==> config.mk <==
export PLATFORM = ihp-sg13g2
export DESIGN_NAME = alu_exec_stage
export DESIGN_NICKNAME = d
export VERILOG_FILES = /design/src/rtl/alu_exec_stage.sv
export SDC_FILE = /design/constraint.sdc
export NUM_CORES = 1
export LEC_CHECK = 0
export BUFFER_PORTS_ARGS = -buffer_cell sg13g2_buf_2
export CAP_MARGIN = 20
export CORE_MARGIN = 22
export CORE_UTILIZATION = 46
export CTS_CLUSTER_DIAMETER = 100
export DETAILED_ROUTE_END_ITERATION = 8
export PLACE_DENSITY = 0.73
export SLEW_MARGIN = 10
export SYNTH_ARGS = -nofsm -noshare
export SYNTH_HDL_FRONTEND = slang
export SYNTH_SLANG_ARGS = --single-unit
==> constraint.sdc <==
create_clock -name clk -period 2.3 [get_ports clk]
set_input_delay 0.115 -clock clk [delete_from_list [all_inputs] [get_ports clk]]
set_output_delay 0.115 -clock clk [all_outputs]
set_load 0.05 [all_outputs]
==> src/rtl/alu_exec_stage.sv <==
`default_nettype none
// ============================================================================
// Module      : alu_exec_stage
// Description : EX-stage execution unit. Takes operands, a 4-bit ALUOp and a
//               destination tag over a valid/ready handshake, computes the
//               result together with branch, overflow and illegal-op flags,
//               and presents everything to MEM one cycle later. Supports
//               backpressure (stall) and flush (branch mispredict).
// Ports       : clk, reset (async, active-high), flush
//               in_valid / in_ready / in_alu_op / in_a / in_b / in_tag
//               out_valid / out_ready / out_result / out_tag
//               out_branch / out_ovf / out_illegal
// Revision    : 1.0 - initial release
// ============================================================================
module alu_exec_stage #(
   parameter int DATA_WIDTH = 16,
   parameter int TAG_WIDTH  = 2
) (
   input  logic                  clk,
   input  logic                  reset,
   input  logic                  flush,
   input  logic                  in_valid,
   output logic                  in_ready,
   input  logic [3:0]            in_alu_op,
   input  logic [DATA_WIDTH-1:0] in_a,
   input  logic [DATA_WIDTH-1:0] in_b,
   input  logic [TAG_WIDTH-1:0]  in_tag,
   output logic                  out_valid,
   input  logic                  out_ready,
   output logic [DATA_WIDTH-1:0] out_result,
   output logic [TAG_WIDTH-1:0]  out_tag,
   output logic                  out_branch,
   output logic                  out_ovf,
   output logic                  out_illegal
);

   localparam logic [3:0] c_OP_ADD   = 4'b0000;
   localparam logic [3:0] c_OP_SUB   = 4'b0001;
   localparam logic [3:0] c_OP_PASSA = 4'b0010;
   localparam logic [3:0] c_OP_NOT   = 4'b0011;
   localparam logic [3:0] c_OP_AND   = 4'b0100;
   localparam logic [3:0] c_OP_OR    = 4'b0101;
   localparam logic [3:0] c_OP_BNE   = 4'b0110;
   localparam logic [3:0] c_OP_BEQ   = 4'b0111;
   localparam logic [3:0] c_OP_BGZ   = 4'b1000;
   localparam logic [3:0] c_OP_BLZ   = 4'b1001;
   localparam logic [3:0] c_OP_PASSB = 4'b1010;
   localparam logic [3:0] c_OP_SHL   = 4'b1100;
   localparam logic [3:0] c_OP_SHR   = 4'b1101;
   localparam logic [3:0] c_OP_TCP   = 4'b1110;

   localparam int c_MSB = DATA_WIDTH - 1;

   logic                  r_valid;
   logic [DATA_WIDTH-1:0] r_result;
   logic [TAG_WIDTH-1:0]  r_tag;
   logic                  r_branch;
   logic                  r_ovf;
   logic                  r_illegal;

   logic                  w_inReady;
   logic                  w_accept;
   logic [DATA_WIDTH-1:0] w_sum;
   logic [DATA_WIDTH-1:0] w_diff;
   logic [DATA_WIDTH-1:0] w_nextResult;
   logic                  w_nextBranch;
   logic                  w_nextOvf;
   logic                  w_nextIllegal;

   // Space is available when the output slot is empty or being drained
   // this cycle; this is what allows back-to-back ops with no bubble.
   assign w_inReady = !r_valid | out_ready;
   assign w_accept  = in_valid & w_inReady & !flush;

   assign w_sum  = in_a + in_b;
   assign w_diff = in_a - in_b;

   always_comb begin
      w_nextResult  = '0;
      w_nextBranch  = 1'b0;
      w_nextOvf     = 1'b0;
      w_nextIllegal = 1'b0;
      case (in_alu_op)
         c_OP_ADD: begin
            w_nextResult = w_sum;
            w_nextOvf    = (in_a[c_MSB] == in_b[c_MSB]) & (w_sum[c_MSB] != in_a[c_MSB]);
         end
         c_OP_SUB: begin
            w_nextResult = w_diff;
            w_nextOvf    = (in_a[c_MSB] != in_b[c_MSB]) & (w_diff[c_MSB] != in_a[c_MSB]);
         end
         c_OP_PASSA: w_nextResult = in_a;
         c_OP_NOT:   w_nextResult = ~in_a;
         c_OP_AND:   w_nextResult = in_a & in_b;
         c_OP_OR:    w_nextResult = in_a | in_b;
         c_OP_PASSB: w_nextResult = in_b;
         c_OP_SHL:   w_nextResult = {in_a[c_MSB-1:0], 1'b0};
         c_OP_SHR:   w_nextResult = {in_a[c_MSB], in_a[c_MSB:1]};
         c_OP_TCP:   w_nextResult = '0 - in_a;
         // Compare ops leave the result at zero and only drive the branch flag.
         c_OP_BNE:   w_nextBranch = (in_a != in_b);
         c_OP_BEQ:   w_nextBranch = (in_a == in_b);
         c_OP_BGZ:   w_nextBranch = !in_a[c_MSB] & (|in_a);
         c_OP_BLZ:   w_nextBranch = in_a[c_MSB];
         default:    w_nextIllegal = 1'b1;   // 1011 and 1111
      endcase
   end

   always_ff @(posedge clk or posedge reset) begin
      if (reset) begin
         r_valid   <= 1'b0;
         r_result  <= '0;
         r_tag     <= '0;
         r_branch  <= 1'b0;
         r_ovf     <= 1'b0;
         r_illegal <= 1'b0;
      end else if (flush) begin
         // Kills both the held op and any incoming op.
         r_valid <= 1'b0;
      end else if (w_accept) begin
         r_valid   <= 1'b1;
         r_result  <= w_nextResult;
         r_tag     <= in_tag;
         r_branch  <= w_nextBranch;
         r_ovf     <= w_nextOvf;
         r_illegal <= w_nextIllegal;
      end else if (out_ready) begin
         r_valid <= 1'b0;
      end
   end

   assign in_ready    = w_inReady;
   assign out_valid   = r_valid;
   assign out_result  = r_result;
   assign out_tag     = r_tag;
   assign out_branch  = r_branch;
   assign out_ovf     = r_ovf;
   assign out_illegal = r_illegal;

endmodule
`default_nettype wire
==> results of run 1 <==
==> cell usage in the layout (no fill, tap or decap), types with 2 or more instances in the layout <==
cell       n
o21ai_1   78
buf_2     68
buf_1     65
nand2_1   64
inv_1     52
nor2_1    45
a21oi_1   37
a22oi_1   36
nand3_1   35
a221oi_1  30
nor3_1    25
dfrbpq_1  22
xnor2_1   20
nand4_1   18
xor2_1    17
nand2b_1  15
nor2b_1   14
and2_1    11
a21o_1     9
nor4_1     8
mux2_1     8
or2_1      7
or3_1      5
buf_4      5
nand3b_1   4
and3_1     4
and4_1     3
nor4_2     2
nand2b_2   2
and3_2     2
==> critical path, cell delays in order <==
cell      delay, ns
buf_2          0.09
buf_1          0.13
or3_1          0.22
nor4_2         0.23
nand2_2        0.13
nor4_1         0.21
nand2_1        0.20
nor3_2         0.17
xnor2_1        0.09
a221oi_1       0.15
nand3_1        0.13
nand2_1        0.06
nand3_1        0.06
==> stage by stage <==
step	setup WS, ns	instance area, sq um
after floorplan	0.5374	7087
after global placement	0.2356	7521
after detailed placement	0.2156	7521
after CTS	0.4535	7604
after global routing	0.2443	7604
final	0.3884	7604
==> state kept, by name (all words and copies together), names as in the netlist <==
name	cells
out_illegal	1
out_branch	1
out_valid	1
out_ovf	1
out_result	16
out_tag	2
==> power groups by stage <==
stage               logic (W)  clock network [W]  registers, W
floorplan            0.000355                  0      0.000719
global placement     0.000612                  0      0.000612
detailed placement   0.000624                  0      0.000614
CTS                  0.000627           0.000190      0.000608
global route         0.000685           0.000209      0.000612
finish               0.000632           0.000185      0.000607
==> area by class of cell <==
class	count	area (sq um)
fill	959	7376
multi-input combinational	503	5075
timing repair buffer	133	1089
sequential	22	1078
inverter	51	279.4
clock buffer	5	72.58
clock inverter	2	10.89
==> kinds of logic (layout without fill, tap and decap cells) <==
family          after synthesis  after routing
compound gates              191            191
xor+xnor                     37             37
buf+inv                     118            191
flops                        22             22
mux                           8              8
simple gates                267            267
==> metal layers <==
| layer | vias up | share of wire (%) | routed length (microns) | global-route usage [%] |
|---|---|---|---|---|
| Metal1 | 2426 | - | - | - |
| Metal2 | 2265 | 48 | 9244 | 22.83 |
| Metal3 | 279 | 45 | 8648 | 14.20 |
| Metal4 | 13 | 6.9 | 1343 | 0.2722 |
| Metal5 | - | 0.50 | 97 | 0.08710 |
==> worst paths after layout <==
kind / slack [ns] / startpoint / endpoint / depth (start not counted)
max in group asynchronous: 1.42 / reset / out_tag[0] / 4
worst max-delay path: 0.39 / in_a[2] / out_result[15] / 13
min in group asynchronous: 0.31 / reset / out_result[12] / 2
worst min register to register: 0.29 / out_branch / out_branch / 2
worst max register to register: 0.97 / out_valid / out_result[1] / 7
worst min-delay path: 0.03 / flush / out_valid / 2
==> metrics.txt, run 1 <==
CP Data Arrival Time=2.00 ns; Synth area leaders=dfrbpq_1, o21ai_1, nand2_1; area of the die=0.02827 sq mm; combinational power share=44.4%; dominant synthesized flop cell=dfrbpq_1; post-CTS setup buffers=0; Max Transition Viols Final=0; GRT Total Usage=9.092%; Pint=0.0008859 W; Cell Rows=32; Compound-Gate Fraction of Synth Area=28.20%; DRT Wirelength=19.33 mm; skew final=0.004021 ns; Root Buffer=buf_4; Psw=0.0005371 W; Post-CTS Resized=0; GP Congestion=0.5212; Syn Inst Count=643; Peak VDD IR=4626 uV; largest family of logic cells by synthesized area=simple AND/OR/NAND/NOR gates; max-slew headroom at the worst pin=77.88%; setup violators final=0; cts hold-fix bufs=0; XOR/XNOR share of the synthesized area=7.580%; Worst-Skew Late Latency=0.20 ns; Yosys cell types=37; fin crit share=83.11%; Num CTS Buffers=5; RSZ-0062 raised after global routing=no; fraction of layout cells with a size suffix above 1=11.59%; die height=168.1 microns; post-synth top area cell=dfrbpq_1; via count=4,983; syn nets=686; Initial DRC Count=480; first-pass GRT wire length=30.41 mm; # diodes=0; post-synthesis mux area share=2.049%; area share of the largest cell type after synthesis=15.21%; CTS max path bufs=2; initial antenna violation count=0; max-fanout violation count=0; hpwl dp=15.59 mm; vias in the first global route=4,771; Post-Syn Area=0.007087 sq mm; Max Cap Violations=0; GRT overflow=0; H-Tree Depth=2; part of the power in registers=42.6%; Pleak=482.7 nW; CTS tree=built; final hold violations=0; Net Sw Frac=37.73%; Port Buffers=65; setup TNS=0 ns; Commonest cells post-synth=o21ai_1, nand2_1, inv_1; CTS Sinks=22; Power Density=187.2 mW/mm^2; Avg Inst Size Synth=11.02 sq um; critical path type=in -> reg; Ports=66; core box area=0.01498 sq mm; P&R area growth vs syn=7.296%; initial core utilization=47.31%; post-synthesis register bit count=22; fin util=50.76%; worst min path class=in -> reg; largest net degree at the start of global routing=9; final non-filler cell total=716; actual slew at the worst max-slew pin=0.5545 ns; worst hold slack=0.02736 ns; Final nets=759; Tot Pwr=0.001424 W; CP required=2.38 ns; Via density=6.959; most frequent cell after synthesis=o21ai_1; clock power share=13.0%; register area share after synthesis=15.21%; critical path fanouts, max=7; simple-gate share of the synthesized area=33.78%; average wire per standard cell=27.00 microns; placed insts=709; Tapcell Cnt=0; Highest Clock Rate=523.1 MHz; Final min period=1.912 ns; clk slew on worst S/H paths=0.05 ns; CP Launch Type=input port; TritonRoute pass-1 iters=5; # DRC=0; outcome=finished, final reports clean; Die Width=168.1 microns; Ys Warns=1; crit path capture type=flip-flop; ANT nets after route=0
(Power assumes the default switching activity.)
==> run 2, diff against run 1 <==
- clock period: 2.3 -> 1.8 ns (I/O delays scaled with it)
==> run 2 against run 1 <==
  * Via count increased by 2.3%
  * Core utilization rose by 3.6 points
  * Global-route usage hardly changed
  * Critical path depth up 2
  * Total power rose by 31%
==> metrics.txt, run 2 (synthesis gave the netlist of run 1 again) <==
R2R setup slack=0.43 ns (-0.54 ns); register area=0.001078 sq mm (unchanged); Global Route Metal3 Usage=14.32% (+0.12 points); clk slew on worst S/H paths=0.05 ns (about the same); TritonRoute pass-1 iters=5 (unchanged); final non-filler cell total=781 (+9.1%); GRT Total Usage=9.075% (-0.017 points); Metal4 Resource Use GR=0.4644% (+0.19 points); Via density=6.530 (-6.2%); P&R area growth vs syn=14.93%; fin crit share=99.35%; # DRC=0 (unchanged); R2R depth=7 (unchanged); hpwl dp=15.91 mm (+2.1%); fraction of layout cells with a size suffix above 1=12.42% (+0.83 points); DRT Wirelength=19.61 mm (+1.4%); Largest register FFs=16 (unchanged); GRT overflow=0 (unchanged); fin util=54.37% (+3.6 points); Ports=66 (unchanged); GR Util Metal2=22.51% (-0.32 points); crit path capture type=flip-flop; critical path launch point=in_a[2]; Final nets=824 (+8.6%); worst min path class=in -> reg; Tot Pwr=0.001869 W (+31%); area of the multi-input gates=0.005120 sq mm (+0.89%); Worst-Skew Late Latency=0.20 ns (about the same); placed insts=764 (+7.8%); core box area=0.01498 sq mm (unchanged); fill cell count=952 (-0.73%); CTS max path bufs=2 (unchanged); largest net degree at the start of global routing=9 (unchanged); R2R Path End=out_result[1]; actual slew at the worst max-slew pin=0.4164 ns (-0.1381 ns); Highest Clock Rate=559.2 MHz; max-fanout violation count=0 (unchanged); H-Tree Depth=2 (unchanged); most frequent cells in the layout=buf_1, o21ai_1, buf_2, nand2_1, inv_1; Initial DRC Count=320 (-33%); Max Transition Viols Final=0 (unchanged); most common cell after layout, fill and taps aside=buf_1; RSZ-0062 raised after global routing=yes; # diodes=0 (unchanged); outcome=finished, final reports clean; Root Buffer=buf_4; final hold violations=0 (unchanged); Port Buffers=65 (unchanged); initial antenna violation count=0 (unchanged); CP required=1.88 ns (-0.50 ns); ANT nets after route=0 (unchanged); area of the die=0.02827 sq mm (unchanged); GP Congestion=0.5269 (+1.1%); Power Density=229.5 mW/mm^2 (+23%); cell repeated most along the worst path=buf_2; average wire per standard cell=25.11 microns (-7.0%); Die Width=168.1 microns (unchanged); critical path fanouts, max=5 (-2); vias in the first global route=4,867 (+2.0%); via count=5,100 (+2.3%); WHS Path Cells=3 (+1); Final min period=1.788 ns; initial core utilization=47.31% (unchanged); GRT busiest layer=Metal2; setup violators final=0 (unchanged); Max stage delay on crit path=0.22 ns (about the same); first-pass GRT wire length=30.68 mm (+0.88%); die height=168.1 microns (unchanged); critical path type=in -> reg; CP cell instances=buf_2 > nand2b_1 > nand4_1 > or3_1 > and3_2 > a221oi_1 > buf_2 > nand2b_2 > a221oi_1 > buf_2 > buf_1 > nor3_2 > mux2_1 > nor4_2 > a22oi_1; CP max-delay cell=or3_1; pre-CTS setup slack=-0.1789 ns (-0.3944 ns); WHS Endpoint=out_valid; Max Cap Violations=0 (unchanged); Num CTS Buffers=5 (unchanged); max-slew headroom at the worst pin=83.39% (+5.5 points); worst setup margin=0.01165 ns (-0.3768 ns); Peak VDD IR=3276 uV (-29%); CP Launch Type=input port; CTS tree=built; Tapcell Cnt=0 (unchanged); Pleak=450.6 nW (-6.7%); CTS Sinks=22 (unchanged); worst hold slack=0.06518 ns (+0.03782 ns); skew final=0.01133 ns (+0.007314 ns); Cell Rows=32 (unchanged); CP Data Arrival Time=1.87 ns (-0.13 ns); R2R Path Start=out_valid; Hold Path Origin=in_valid
run 2: cell count changes in the layout (fill, tap and decap cells not counted), sizes merged:
cell | previous run | this run
dlygate4sd3 | 0 | 1
buf | 138 | 202
run 2: timing repair:
item                                   4_1_cts  5_1_grt
resized for setup                            0        9
hold buffers                                 1        0
setup endpoints to repair                    0        4
setup buffers                                0       10
endpoints found under the hold margin        1        0
run 2: layout make-up:
type	count	share of cell area, %
repair buffers	198	19.43
multi-input cells	503	62.86
clock inverters	2	0.1337
inverters	51	3.453
clock buffers	5	0.8911
flip-flops and latches	22	13.23
run 2: where the power goes:
| group | total (W) | internal [W] | switching (W) |
|---|---|---|---|
| sequential | 0.000776 | 0.000751 | 0.0000247 |
| combinational | 0.000854 | 0.000306 | 0.000547 |
| clock | 0.000240 | 0.000106 | 0.000134 |
| total | 0.00187 | 0.00116 | 0.000706 |
run 2: how the worst max path moves through the flow:
stage | to | slack [ns]
4_1_cts | out_ovf | 0.02
6_report | out_ovf | 0.01
2_1_floorplan | out_ovf | 0.06
3_3_place_gp | out_ovf | -0.14
5_1_grt | out_ovf | -0.08
3_5_place_dp | out_ovf | -0.18
run 2: layer usage:
layer,share of wire [%],up-vias,routed length [microns]
Metal5,0,-,0
Metal4,7.2,2,1410
Metal3,45,245,8839
Metal2,48,2296,9356
Metal1,-,2557,-
run 2: worst max-delay path: cells and delay by family:
family,cells,cell delay (ns)
AOI/OAI and AO/OA,3,0.29
and+or+nand+nor,7,0.92
muxes,1,0.19
buffers and inverters,4,0.39
run 2: per-stage QoR:
step | area [sq um] | TNS, ns
floorplan | 7087 | 0
global placement | 7925 | -0.3201
detailed placement | 7925 | -0.5153
CTS | 8025 | 0
global route | 8145 | -0.07582
finish | 8145 | 0
==> run 3, diff against run 2 <==
- ABC_AREA: not set -> 1
- PLACE_DENSITY: 0.73 -> 0.74
==> run 3 against run 2 <==
  * Via count fell by 12%
  * Worst setup slack improved by 0.051 ns
  * Clock skew fell by 0.0063 ns
  * Combinational power fell by 19%
  * Clock power fell by 6%
  * Register-to-register slack got worse by 0.09 ns
  * Hold slack got worse by 0.047 ns
  * Sequential share of layout area rose by 1.9 points
  * Non-clock buffer count fell by 41
==> metrics.txt, run 3 <==
crit path capture type=flip-flop; worst min path class=in -> reg; Root Buffer=buf_4; cts hold-fix bufs=0 (-1); CP required=1.89 ns (about the same); Max Cap Violations=0 (unchanged); area share of the largest cell type after synthesis=17.92% (+2.7 points); CTS Sinks=22 (unchanged); Tapcell Cnt=0 (unchanged); skew final=0.005043 ns (-0.006292 ns); CP endpoint=out_result[14]; Ports=66 (unchanged); post-synth top area cell=dfrbpq_1; DRT Wirelength=16.56 mm (-16%); R2R Path Start=out_valid; CP Launch Type=input port; GRT overflow=0 (unchanged); GR Util Metal2=22.50% (about the same); Yosys cell types=32 (-14%); max-slew headroom at the worst pin=84.36% (+0.97 points); actual slew at the worst max-slew pin=0.3921 ns (-0.02436 ns); largest net degree at the start of global routing=9 (unchanged); CTS tree=built; area post-placement=0.006828 sq mm (-14%); register area share after synthesis=17.92% (+2.7 points); dominant synthesized flop cell=dfrbpq_1; Power Density=237.2 mW/mm^2 (+3.4%); syn nets=638 (-7.0%); outcome=finished, final reports clean; hpwl dp=13.34 mm (-16%); RSZ-0062 raised after global routing=yes; Highest Clock Rate=575.6 MHz (+2.9%); most frequent cell after synthesis=inv_1; register area=0.001078 sq mm (unchanged); Syn Inst Count=595 (-7.5%); Global Route Metal3 Usage=13.34% (-0.98 points); critical path type=in -> reg; critical path fanouts, max=5 (unchanged); die height=158.4 microns (-5.8%); placed insts=709 (-7.2%); GP Congestion=0.4965 (-5.8%); ANT nets after route=0 (unchanged); area of the multi-input gates=0.004033 sq mm (-21%); CTS max path bufs=2 (unchanged); Cell Rows=30 (-6.3%); Via density=6.104 (-6.5%); via count=4,468 (-12%); post-synthesis register bit count=22 (unchanged); average wire per standard cell=22.62 microns (-9.9%); Final nets=775 (-5.9%); H-Tree Depth=2 (unchanged); Pleak=386.3 nW (-14%); Max Transition Viols Final=0 (unchanged); Peak VDD IR=6655 uV (+100%); Metal4 Resource Use GR=0.03753% (-0.43 points); Avg Inst Size Synth=10.11 sq um (-8.3%); clk slew on worst S/H paths=0.05 ns (about the same); area of the die=0.02507 sq mm (-11%); Worst-Skew Late Latency=0.19 ns (about the same); Num CTS Buffers=5 (unchanged); Non-Filler Cell Area, Final=0.007125 sq mm (-13%); Die Width=158.4 microns (-5.8%); vias in the first global route=4,094 (-16%); fin crit share=96.52% (-2.8 points); Port Buffers=65 (unchanged); initial core utilization=46.43% (-0.88 points); most common cell after layout, fill and taps aside=inv_1; fill cell count=833 (-13%); CP max-delay cell=nor3_2; CP Data Arrival Time=1.83 ns (-0.04 ns); max-fanout violation count=0 (unchanged); # diodes=0 (unchanged); initial antenna violation count=0 (unchanged); TritonRoute pass-1 iters=5 (unchanged); critical path launch point=in_a[0]; Synth area leaders=dfrbpq_1, nand2_1, nor2_1; Commonest cells post-synth=inv_1, nand2_1, nor2_1; final hold violations=0 (unchanged); worst hold slack=0.01790 ns (-0.04728 ns); Largest register FFs=16 (unchanged); Max stage delay on crit path=0.12 ns (-0.10 ns); first-pass GRT wire length=25.13 mm (-18%); R2R depth=9 (+2); P&R area growth vs syn=18.46%; final non-filler cell total=732 (-6.3%); most frequent cells in the layout=inv_1, buf_1, nand2_1, nor2_1, buf_2; R2R setup slack=0.34 ns (-0.09 ns); Final min period=1.737 ns (-0.05094 ns); core box area=0.01295 sq mm (-14%); GRT Total Usage=8.694% (-0.38 points); R2R Path End=out_result[12]; Post-Syn Area=0.006015 sq mm (-15%); setup violators final=0 (unchanged); Initial DRC Count=351 (+9.7%); fraction of layout cells with a size suffix above 1=18.72% (+6.3 points); GRT busiest layer=Metal2; # DRC=0 (unchanged); Ys Warns=1 (unchanged)
-- run 3: cell count changes in the layout (fill, tap and decap cells not counted), sizes merged, moves of 24 or more --
cell    delta
inv       +57
nand2     +50
o21ai     -50
nor2      +44
buf       -40
a221oi    -24
-- run 3: repair_timing --
| action | 4_1_cts | 5_1_grt |
|---|---|---|
| gates resized for setup | 0 | 15 |
| setup buffers | 0 | 16 |
| endpoints found under the setup margin | 0 | 3 |
-- run 3: per-stage QoR --
stage / setup slack (ns) / setup TNS (ns) / util [%] / power (W)
after detailed placement: -0.08364 / -0.2068 / 52.70 / 0.001453
after global routing: -0.06196 / -0.1387 / 55.00 / 0.001791
after global placement: -0.009054 / -0.009054 / 52.70 / 0.001434
after floorplan: 0.07114 / 0 / - / 0.001240
final: 0.06258 / 0 / 55.00 / 0.001690
after CTS: 0.1150 / 0 / 53.35 / 0.001685
-- run 3: logic make-up after synthesis --
kind of cell / Yosys count / synth area share, %
muxes: 2 / 0.6034
buffers and inverters: 135 / 15.57
xor gates and xnor gates: 7 / 1.690
DFF: 22 / 17.92
and+or+nand+nor: 321 / 46.16
AOI/OAI and AO/OA: 108 / 18.05
-- run 3: how the worst min path moves through the flow --
| stage | startpoint | endpoint | slack, ns | cells past startpoint |
|---|---|---|---|---|
| after floorplan | flush | out_valid | 0.14 | 1 |
| after global placement | flush | out_valid | 0.21 | 2 |
| after detailed placement | flush | out_valid | 0.22 | 2 |
| after CTS | flush | out_valid | 0.01 | 2 |
| after global routing | flush | out_valid | 0.003 | 2 |
| final | flush | out_valid | 0.02 | 2 |
-- run 3: area by class of cell --
type | instances | area share [%]
inverter | 108 | 8.505
sequential | 22 | 15.13
timing repair buffer | 157 | 18.59
clock buffer | 5 | 1.019
multi-input combinational | 438 | 56.61
clock inverter | 2 | 0.1528
-- run 3: critical path, delay by kind of cell --
family | cells | cell delay, ns
simple gates | 18 | 1.26
buf+inv | 11 | 0.48
-- run 3: power breakdown --
part           switching (W)  internal, W  total, W
Clock               0.000118     0.000106  0.000225
Sequential         0.0000236     0.000753  0.000776
Combinational       0.000454     0.000236  0.000689
Total               0.000596      0.00109   0.00169
-- run 3: routing by layer --
layer	part of all wire, %	wire [microns]
Metal5	0.15	25
Metal4	7.5	1240
Metal3	44	7245
Metal2	49	8043
